### src/rtl/fixed_lane_serializer.sv
`default_nettype none
// ============================================================================
// fixed_lane_serializer - serializes kept lanes of a multi-lane beat, lowest
// lane first, onto a single-lane valid/ready stream with tlast preserved.
// Revision: 1.0
// ============================================================================
module fixed_lane_serializer #(
   parameter  int DATA_WIDTH     = 20,
   parameter  int PARALLELISM    = 4,
   localparam int LANE_IDX_WIDTH = (PARALLELISM > 1) ? $clog2(PARALLELISM) : 1
) (
   input  logic                      clk,
   input  logic                      rst,
   input  logic                      in_valid,
   output logic                      in_ready,
   input  logic                      in_tlast,
   input  logic [PARALLELISM-1:0]    in_keep,
   input  logic [DATA_WIDTH-1:0]     in_data [PARALLELISM-1:0],
   output logic [DATA_WIDTH-1:0]     out_data,
   output logic                      out_valid,
   input  logic                      out_ready,
   output logic                      out_tlast,
   output logic                      out_keep,
   output logic [LANE_IDX_WIDTH-1:0] out_lane
);

   typedef enum logic [0:0] {
      S_IDLE  = 1'b0,
      S_DRAIN = 1'b1
   } state_t;

   state_t                    r_state;
   state_t                    w_state_nxt;
   logic [DATA_WIDTH-1:0]     r_beat_data [PARALLELISM-1:0];
   logic [PARALLELISM-1:0]    r_rem_mask;
   logic                      r_beat_last;
   logic                      r_null_pend;
   logic [LANE_IDX_WIDTH-1:0] w_sel;
   logic                      w_drain;
   logic                      w_one_left;
   logic                      w_final;
   logic                      w_out_fire;
   logic                      w_in_fire;

   // Priority encoder: scanning downward leaves the lowest set index in w_sel.
   always_comb begin
      w_sel = '0;
      for (int i = PARALLELISM - 1; i >= 0; i--) begin
         if (r_rem_mask[i]) begin
            w_sel = LANE_IDX_WIDTH'(i);
         end
      end
   end

   assign w_drain    = (r_state == S_DRAIN);
   assign w_one_left = (r_rem_mask != '0) &&
                       ((r_rem_mask & (r_rem_mask - PARALLELISM'(1))) == '0);
   assign w_final    = w_drain && (r_null_pend || w_one_left);
   assign w_out_fire = w_drain && out_ready;
   assign in_ready   = !rst && (!w_drain || (out_ready && w_final));
   assign w_in_fire  = in_valid && in_ready;
   assign out_valid  = w_drain;

   always_comb begin
      out_data  = '0;
      out_lane  = '0;
      out_keep  = 1'b0;
      out_tlast = 1'b0;
      if (w_drain) begin
         if (r_null_pend) begin
            out_tlast = 1'b1;
         end else begin
            out_data  = r_beat_data[w_sel];
            out_lane  = w_sel;
            out_keep  = 1'b1;
            out_tlast = r_beat_last && w_one_left;
         end
      end
   end

   always_comb begin
      w_state_nxt = r_state;
      if (w_out_fire && w_final) begin
         w_state_nxt = S_IDLE;
      end
      // A same-edge load overrides the return to idle, giving bubble-free beats.
      if (w_in_fire) begin
         w_state_nxt = ((in_keep != '0) || in_tlast) ? S_DRAIN : S_IDLE;
      end
   end

   always_ff @(posedge clk) begin
      if (rst) begin
         r_state <= S_IDLE;
      end else begin
         r_state <= w_state_nxt;
      end
   end

   always_ff @(posedge clk) begin
      if (rst) begin
         r_rem_mask  <= '0;
         r_beat_last <= 1'b0;
         r_null_pend <= 1'b0;
         for (int i = 0; i < PARALLELISM; i++) begin
            r_beat_data[i] <= '0;
         end
      end else begin
         if (w_out_fire) begin
            if (r_null_pend) begin
               r_null_pend <= 1'b0;
            end else begin
               r_rem_mask[w_sel] <= 1'b0;
            end
         end
         if (w_in_fire) begin
            r_rem_mask  <= in_keep;
            r_beat_last <= in_tlast;
            r_null_pend <= (in_keep == '0) && in_tlast;
            for (int i = 0; i < PARALLELISM; i++) begin
               r_beat_data[i] <= in_data[i];
            end
         end
      end
   end

endmodule
`default_nettype wire

### config.mk
export PLATFORM = asap7
export DESIGN_NAME = fixed_lane_serializer
export DESIGN_NICKNAME = d
export VERILOG_FILES = /design/src/rtl/fixed_lane_serializer.sv
export SDC_FILE = /design/constraint.sdc
export NUM_CORES = 1
export LEC_CHECK = 0
export BUFFER_PORTS_ARGS = -buffer_cell BUFx4_ASAP7_75t_R
export CAP_MARGIN = 5
export CORE_MARGIN = 1
export CORE_UTILIZATION = 55
export CORNER = BC
export CTS_BUF_LIST = BUFx8_ASAP7_75t_R BUFx16f_ASAP7_75t_R
export DETAILED_ROUTE_END_ITERATION = 8
export PLACE_DENSITY = 0.93
export SKIP_LAST_GASP = 1
export SLEW_MARGIN = 30
export SYNTH_ARGS = -nofsm -noshare
export SYNTH_HDL_FRONTEND = slang
export SYNTH_SLANG_ARGS = --single-unit
export TNS_END_PERCENT = 10
### constraint.sdc
# times in ps, capacitances in fF
create_clock -name clk -period 275 [get_ports clk]
set_clock_uncertainty 20 [all_clocks]
set_input_delay 41.25 -clock clk [delete_from_list [all_inputs] [get_ports clk]]
set_output_delay 41.25 -clock clk [all_outputs]
set_load 1 [all_outputs]
==> flow_summary.json, run 1 <==
{
  "clkSinkCount": 87,
  "setup_slack_ps": -7.760,
  "insertion_delay_ps": 41,
  "grt_pass1_vias": 4813,
  "via_count": 5191,
  "antenna_left": 0,
  "via_per_inst": 6.885,
  "syn_inst": 484,
  "cp-start-kind": "flip-flop",
  "finalSetupViolations": 20,
  "violations": "negative setup slack",
  "cts_made_buffers": 9,
  "final_layout_size_suffix_gt1_frac": 0.5828,
  "cts-root-buf": "BUFx8",
  "crit_path_end_kind": "output pin",
  "rsz0062_at_grt": "yes",
  "synthXorXnorAreaFrac": 0.002789,
  "syn_to_final_growth_pct": 34.15,
  "ys_ff_latch": 87,
  "wire_per_inst_um": 1.985,
  "cts_tree": "done",
  "dp.final_hpwl_um": 981.5,
  "grt.total_usage": 0.1104,
  "synth_comb_area_leader": "compound AO/OA/AOI/OAI gates",
  "cts.htree.levels": 3,
  "final-hold-violation-count": 0,
  "fp.coreArea_sq_um": 112.0,
  "synth_compound_area_frac": 0.4035,
  "grt_pass1_wl_mm": 2.313,
  "row_count": 39,
  "arrival_ps": 222,
  "synthSimpleGateAreaFrac": 0.08577,
  "syn_area_per_cell_sq_um": 0.1296,
  "numPlacedInstances": 644,
  "worst_ir_drop_vdd_mv": 8.521,
  "synthAdderAreaFrac": 0,
  "syn_nets": 573,
  "routed_wl_mm": 1.497,
  "start_util": 0.5599,
  "slowest_delay_ps": 44,
  "first_pass_iters": 4,
  "die-area_sq_um": 160.8,
  "ys_types": 19,
  "status": "complete, but fails checks",
  "fp.dieH_um": 12.68,
  "drv_cap": 0,
  "drc_errors": 0,
  "io_buffers": 114,
  "critPathKind": "flip-flop to output pin",
  "p_leak_uw": 0.05365,
  "cpMaxStageDelayCell": "DFFHQNx2",
  "critical_path.startpoint": "r_rem_mask[1]",
  "worst_pin_slew_ps": 153.3,
  "hold_start": "in_data[60]",
  "ios": 115,
  "power_density_nw_per_um2": 17000,
  "fin_crit_sh": 1.028,
  "min_path_type": "input port to flip-flop",
  "die_x_um": 12.68,
  "stdcell_count": 754,
  "path_clk_slew_ps": 13,
  "syn_area_sq_um": 62.72,
  "overflow": 0,
  "slew_viol_final": 0,
  "yosys_warnings": 1,
  "cts_max_path_buffers": 2,
  "path_cells": "AND2x4 > OAI21x1 > BUFx6f > BUFx12f > NAND2x1 > OA211x2 > OA21x2 > BUFx4",
  "grt_max_degree": 50,
  "setup-tns-final_ps": -91.44,
  "first_iter_violations": 184,
  "crit_fanout": 9,
  "timing.fmax_mhz": 3537,
  "ys_seq_area_frac": 0.4045,
  "gp_congestion": 0.5558,
  "critPathRequiredTime_ps": 214,
  "rr_startpoint": "r_rem_mask[1]",
  "slew_headroom": 0.5209,
  "power.total_uw": 1430,
  "antenna_cells": 0,
  "layout.nets": 760,
  "period_minus_slack_ps": 282.8
}
logic make-up after synthesis:
group | Yosys count
flip-flops | 87
XOR/XNOR | 1
AO/OA/AOI/OAI | 240
AND/OR/NAND/NOR | 61
buffers and inverters | 95
synth_stat cells:
library cell | count | area (sq um)
BUFx12f | 1 | 0.2624
INVx1 | 51 | 2.231
BUFx6f | 8 | 1.166
NAND2x1 | 43 | 3.762
AO31x2 | 1 | 0.2333
OR4x1 | 3 | 0.3062
BUFx4f | 6 | 0.6998
OAI21x1 | 48 | 5.599
XOR2x1 | 1 | 0.1750
OA21x2 | 104 | 10.61
OA211x2 | 43 | 5.016
BUFx3 | 1 | 0.08748
AND2x2 | 6 | 0.5249
AO21x1 | 44 | 3.849
AND3x1 | 2 | 0.1750
DFFHQNx1 | 87 | 25.37
OR3x1 | 5 | 0.4374
NOR2x1 | 2 | 0.1750
BUFx2 | 28 | 2.041
metrics by stage:
step           instance area [sq um]  utilization  hold slack [ps]  setup slack [ps]
6_report                       84.14       0.7511            1.610            -7.760
5_1_grt                        84.14       0.7511           0.2647            -13.49
4_1_cts                        81.74       0.7297          0.01145            -3.585
3_5_place_dp                   73.66       0.6576            23.97             12.60
3_3_place_gp                   73.66       0.6576            23.79             15.68
2_1_floorplan                  62.72            -            22.14             44.17
what timing repair did:
action,CTS,global route
setup endpoints to repair,20,22
setup buffers,5,0
pin swaps,2,1
gates resized for setup,22,0
cloned,6,0
hold buffers,50,33
endpoints found under the hold margin,50,33
state kept, by name (all words and copies together), names as in the netlist:
signal       count
r_beat_data     80
r_rem_mask       4
out_valid        1
r_beat_last      1
r_null_pend      1
path summary, 6_finish.rpt:
| path | end | slack (ps) | cells past startpoint |
|---|---|---|---|
| worst max register to register | r_beat_data[2][13] | 15 | 7 |
| worst min register to register | r_beat_last | 25 | 2 |
| worst min-delay path | r_beat_data[3][0] | 2 | 2 |
| worst max-delay path | out_data[13] | -8 | 8 |
cell usage in the layout (no fill, tap or decap):
master,n
BUFx16f,1
NAND2x2,1
NAND2x1,42
OR4x1,3
AND2x4,2
AO21x1,44
BUFx3,12
OAI21x1,48
BUFx6f,7
OA21x2,104
XOR2x1,1
DFFHQNx1,85
DFFHQNx2,2
BUFx4,115
AO31x2,1
INVx3,4
INVx2,1
INVx1,50
BUFx8,11
AND2x2,4
OA211x2,43
NOR2x1,2
BUFx12f,3
BUFx2,83
AND3x1,2
OR3x1,5
where the power goes:
group / leakage [uW] / switching, uW / internal [uW] / total (uW)
Clock: 0.00220 / 176 / 220 / 396
Combinational: 0.0375 / 181 / 264 / 445
Sequential: 0.0139 / 35.1 / 553 / 588
final cells by class:
| type | count | area [sq um] |
|---|---|---|
| Clock inverter | 4 | 0.2916 |
| Timing Repair Buffer | 220 | 20.65 |
| Tap cell | 78 | 2.274 |
| Clock buffer | 12 | 2.245 |
| Sequential cell | 87 | 25.40 |
| Multi-Input combinational cell | 302 | 31.04 |
| Inverter | 51 | 2.245 |
| Fill cell | 480 | 27.88 |
metal layers:
metal,global-route usage,routed length [um]
M7,0,0
M5,0.03853,68
M2,0.2361,478
M4,0.04147,179
M6,0,0
M3,0.2236,770
worst max-delay path, delay by kind of cell (launching register included):
kind | cells | cell delay (ps)
flops | 1 | 44
compound gates | 3 | 52
simple gates | 2 | 25
buf+inv | 3 | 55
Power figures use the tool's default switching activity.
==> inputs of run 2 (changes only) <==
- REMOVE_ABC_BUFFERS: default -> 1
==> run 2 against run 1 <==
  * The run still ends with negative setup slack unresolved
  * First-iteration DRC count fell by 42%
  * Cell count fell by 0.40%
  * Routed wire length rose by 3.3%
  * Worst setup slack got worse by 5.8 ps
  * Cell area rose by 1.4%
  * Critical path depth rose by 2
  * Maximum frequency fell by 2.0%
  * Highest routed layer unchanged
  * Register-to-register slack got worse by 28 ps
  * Global-route usage rose by 0.13 points
==> flow_summary.json, run 2 (synthesis results as in run 1) <==
{
  "status": "complete, but fails checks",
  "violations": "negative setup slack",
  "finalSetupViolations": 68,
  "cpMostUsedCell": "BUFx3",
  "first_iter_violations": 106,
  "grt.total_usage": 0.1117,
  "largest_reg_flops": 80,
  "antenna_cells": 0,
  "die_x_um": 12.68,
  "via_per_inst": 7.004,
  "critPathKind": "flip-flop to flip-flop",
  "insertion_delay_ps": 40,
  "clkSinkCount": 87,
  "antenna_left": 0,
  "critical_path.startpoint": "r_rem_mask[1]",
  "cpMaxStageDelayCell": "DFFHQNx1",
  "wl_m4_um": 168,
  "grt_max_degree": 54,
  "worst_ir_drop_vdd_mv": 8.029,
  "slew_viol_final": 0,
  "power.total_uw": 1426,
  "mostFrequentLayoutCell": "OA21x2",
  "critPathRequiredTime_ps": 294,
  "fp.coreArea_sq_um": 112.0,
  "cts-root-buf": "BUFx8",
  "final_core_util": 0.7619,
  "grt_pass1_vias": 4983,
  "rsz0062_at_grt": "yes",
  "worst_pin_slew_ps": 98.37,
  "ios": 115,
  "wire_per_inst_um": 2.059,
  "gp_congestion": 0.5184,
  "die-area_sq_um": 160.8,
  "period_minus_slack_ps": 288.6,
  "overflow": 0,
  "slowest_delay_ps": 42,
  "start_util": 0.5599,
  "final-hold-violation-count": 0,
  "cts_tree": "done",
  "via_count": 5260,
  "drc_errors": 0,
  "final_layout_size_suffix_gt1_frac": 0.5795,
  "rr_startpoint": "r_rem_mask[1]",
  "crit_fanout": 50,
  "final_cell_mix": "104 x OA21x2, 103 x BUFx4, 87 x DFFHQNx1, 72 x BUFx2, 51 x INVx1",
  "crit_path_end_kind": "flip-flop",
  "cp-start-kind": "flip-flop",
  "min_path_type": "input port to flip-flop",
  "cts.htree.levels": 3,
  "layout.nets": 757,
  "setup_slack_ps": -13.58,
  "slew_headroom": 0.6926,
  "dp.final_hpwl_um": 917.9,
  "m3WireLength_um": 782,
  "top_register": "r_beat_data",
  "first_pass_iters": 4,
  "fin_crit_sh": 1.049,
  "syn_to_final_growth_pct": 36.08,
  "row_count": 39,
  "grt_pass1_wl_mm": 2.343,
  "path_clk_slew_ps": 14,
  "top_regs": "r_beat_data: 80 flops, r_rem_mask: 4 flops",
  "arrival_ps": 308,
  "timing.fmax_mhz": 3465,
  "fp.dieH_um": 12.68,
  "hold_start": "in_data[33]",
  "p_leak_uw": 0.05643,
  "cts_max_path_buffers": 2,
  "drv_cap": 0,
  "wl_m2_um": 516,
  "io_buffers": 114,
  "power_density_nw_per_um2": 16710,
  "cts_made_buffers": 9,
  "routed_wl_mm": 1.546,
  "path_cells": "BUFx3 > BUFx3 > XOR2x1 > OA211x2 > OA21x2 > BUFx3 > OAI21x1 > BUFx24 > OAI21x1 > OA21x2"
}
==> run 2: cell types whose count changed in the layout (fill, tap and decap cells not counted), sizes merged <==
cell,delta
BUF,-3
==> run 2: final timing paths <==
path                              to  slack [ps]  depth (start not counted)
setup / recovery   r_beat_data[1][0]         -14                         10
hold / removal    r_beat_data[1][13]           1                          2
setup reg to reg   r_beat_data[1][0]         -14                         10
hold reg to reg          r_beat_last          25                          2
==> run 2: layer usage <==
layer / GRT usage / part of all wire / vias to the layer above
M7: 0 / 0 / -
M6: 0 / 0 / 0
M5: 0.04157 / 0.051 / 0
M4: 0.02847 / 0.11 / 77
M3: 0.2296 / 0.51 / 387
M2: 0.2451 / 0.33 / 2773
M1: - / - / 2023
==> run 2: power by group <==
group          internal (uW)  total [uW]  switching (uW)
sequential               553         589            35.8
combinational            282         467             185
clock                    202         370             168
total                   1040        1430             389
==> run 2: area by class of cell <==
cell class / instances / area [sq um]
Multi-Input combinational cell: 302 / 31.10
Fill cell: 514 / 26.67
Tap cell: 78 / 2.274
Inverter: 51 / 2.245
Clock buffer: 12 / 2.100
Sequential cell: 87 / 25.37
Clock inverter: 4 / 0.2333
Timing Repair Buffer: 217 / 22.03
==> run 2: repair_timing <==
| item | in CTS | in global routing |
|---|---|---|
| resized for setup | 37 | 10 |
| setup endpoints to repair | 20 | 54 |
| setup buffers | 9 | 0 |
| endpoints found under the hold margin | 47 | 25 |
| gates cloned | 5 | 2 |
| pin swaps | 22 | 11 |
| hold buffers | 47 | 25 |
==> run 2: critical path, delay by kind of cell, from the launching register on <==
family	cells	cell delay [ps]
buffers and inverters	4	76
AO/OA/AOI/OAI	5	99
flip-flops	1	42
XOR/XNOR	1	17
==> run 2: metrics by stage <==
stage	std cells	worst slack, ps	TNS [ps]	area, sq um	hold WS, ps
4_1_cts	724	-2.525	-34.75	83.02	0.0008257
3_3_place_gp	647	23.80	0	74.50	23.19
5_1_grt	751	-12.18	-333.0	85.35	-0.1038
3_5_place_dp	647	21.95	0	74.50	25.04
2_1_floorplan	440	-226.7	-21072	58.47	22.09
6_report	751	-13.58	-429.4	85.35	1.084
==> inputs of run 3 (changes only) <==
- SETUP_SLACK_MARGIN: default -> 10.0
==> run 3 against run 2 <==
  * The run still ends with negative setup slack unresolved
  * First-iteration DRC count is 2.8% higher
  * Die area is the same
  * Register-to-register slack about the same
  * Critical path depth unchanged
  * Routed wire length rose by 0.13%
  * Flip-flop and latch count unchanged
  * Clock-buffer cell count stayed put
  * Power increased by 0.13%
  * Cell count stayed put
  * Non-clock buffer count unchanged
  * Clock power is essentially flat
==> flow_summary.json, run 3 (synthesis results as in run 1) <==
{
  "critPathTopFamily": "compound AO/OA/AOI/OAI gates",
  "whs_ps": 0.9884,
  "hold_start": "in_data[33]",
  "start_util": 0.5599,
  "reg2reg_slack_ps": -14,
  "final_cell_mix": "104 x OA21x2, 102 x BUFx4, 87 x DFFHQNx1, 72 x BUFx2, 51 x INVx1",
  "setup_slack_ps": -14.35,
  "slowest_delay_ps": 42,
  "r2r_cells": 10,
  "grt.total_usage": 0.1117,
  "first_iter_violations": 109,
  "violations": "negative setup slack",
  "via_per_inst": 7.004,
  "final_core_util": 0.7631,
  "routed_wl_mm": 1.548,
  "crit_path_end_kind": "flip-flop",
  "drc_errors": 0,
  "grt_pass1_vias": 4983,
  "final.fill_count": 518,
  "cts_tree": "done",
  "top_register": "r_beat_data",
  "arrival_ps": 308,
  "timing.fmax_mhz": 3456,
  "finalSetupViolations": 63,
  "fp.coreArea_sq_um": 112.0,
  "numPlacedInstances": 647,
  "die_x_um": 12.68,
  "layout.nets": 757,
  "final_layout_size_suffix_gt1_frac": 0.5810,
  "fin_crit_sh": 1.052,
  "cts_max_path_buffers": 2,
  "largest_reg_flops": 80,
  "worst_pin_slew_ps": 99.77,
  "ios": 115,
  "rr_startpoint": "r_rem_mask[1]",
  "setup-tns-final_ps": -389.1,
  "hold_end": "r_beat_data[1][13]",
  "critPathBufInv": 4,
  "critPathRequiredTime_ps": 294,
  "top_regs": "r_beat_data: 80 flops, r_rem_mask: 4 flops",
  "stdcell_count": 751,
  "cpMostUsedCell": "BUFx3",
  "hold_depth": 2,
  "cp-start-kind": "flip-flop",
  "cpMaxStageDelayCell": "DFFHQNx1",
  "fin_area_sq_um": 85.48,
  "status": "complete, but fails checks",
  "cts-root-buf": "BUFx8",
  "cts.htree.levels": 3,
  "grt_max_degree": 54,
  "drv_cap": 0,
  "grt_pass1_wl_mm": 2.343,
  "first_pass_iters": 4,
  "dp.final_hpwl_um": 917.9,
  "die-area_sq_um": 160.8,
  "crit_fanout": 50,
  "via_count": 5260,
  "path_clk_slew_ps": 14,
  "syn_to_final_growth_pct": 36.29,
  "slew_viol_final": 0,
  "overflow": 0,
  "slew_headroom": 0.6882,
  "insertion_delay_ps": 40,
  "post_dp_cell_area_sq_um": 74.50,
  "path_cells": "BUFx3 > BUFx3 > XOR2x1 > OA211x2 > OA21x2 > BUFx3 > OAI21x1 > BUFx24 > OAI21x1 > OA21x2",
  "period_minus_slack_ps": 289.4,
  "antenna_cells": 0,
  "antenna_left": 0,
  "worst_ir_drop_vdd_mv": 8.020,
  "clkSinkCount": 87,
  "io_buffers": 114,
  "row_count": 39,
  "min_path_type": "input port to flip-flop",
  "wire_per_inst_um": 2.061,
  "p_leak_uw": 0.05663,
  "mostFrequentLayoutCell": "OA21x2",
  "rsz0062_at_grt": "yes",
  "power_density_nw_per_um2": 16700,
  "gp_congestion": 0.5184,
  "critPathKind": "flip-flop to flip-flop",
  "r2r_end": "r_beat_data[1][0]",
  "fp.dieH_um": 12.68,
  "cts_made_buffers": 9,
  "final-hold-violation-count": 0
}
[run 3: changes by cell type in the layout (fill, tap and decap cells not counted)]
cell	change
BUFx4	-1
NAND2x2	+1
BUFx4f	-1
NAND2x1	-1
BUFx6f	+2
[run 3: layout make-up]
class,count,area (sq um),share of cell area
multi-input cells,302,31.16,0.3645
flip-flops and latches,87,25.37,0.2968
repair buffers,217,22.10,0.2586
well taps,78,2.274,0.02661
inverters,51,2.245,0.02627
clock buffers,12,2.100,0.02456
clock inverters,4,0.2333,0.002729
[run 3: timing repair]
action,in CTS,in global routing
cloned,5,2
pin swaps,22,14
setup buffers,9,0
hold buffers,47,25
endpoints found under the setup margin,22,104
endpoints found under the hold margin,47,25
resized for setup,37,14
[run 3: worst max-delay path by stage]
stage                   from                end  slack [ps]  cells past startpoint
2_1_floorplan  r_rem_mask[1]  r_beat_data[0][0]        -227                      6
3_3_place_gp   r_rem_mask[2]       out_data[18]          24                      6
3_5_place_dp   r_rem_mask[2]       out_data[18]          22                      6
4_1_cts        r_rem_mask[1]       out_data[15]          -3                      8
5_1_grt        r_rem_mask[1]       out_data[17]         -12                      8
6_report       r_rem_mask[1]  r_beat_data[1][0]         -14                     10
[run 3: worst register-to-register path, stage by stage, from the launching register on]
cell      delay [ps]
DFFHQNx1          42
BUFx3             18
BUFx3             15
XOR2x1            17
OA211x2           23
OA21x2            20
BUFx3             15
OAI21x1           22
BUFx24            29
OAI21x1           49
OA21x2            17
[run 3: report_power, final]
part	leakage [uW]	internal [uW]	total, uW	switching (uW)
registers	0.0138	553	589	36.0
clock network	0.00196	202	370	169
logic	0.0408	283	469	185
total	0.0566	1040	1430	390
[run 3: through the flow]
stage | setup WS, ps | power (uW)
floorplan | -226.7 | 928.9
global placement | 23.80 | 985.8
detailed placement | 21.95 | 992.7
CTS | -2.525 | 1405
global route | -12.18 | 1462
finish | -14.35 | 1428
[run 3: metal layers]
| metal | routed length, um | vias to the layer above | part of all wire | GRT usage |
|---|---|---|---|---|
| M7 | 0 | - | 0 | 0 |
| M3 | 778 | 379 | 0.50 | 0.2296 |
| M2 | 523 | 2783 | 0.34 | 0.2451 |
| M5 | 82 | 0 | 0.053 | 0.04157 |
| M4 | 163 | 75 | 0.11 | 0.02847 |
| M6 | 0 | 0 | 0 | 0 |
| M1 | - | 2023 | - | - |
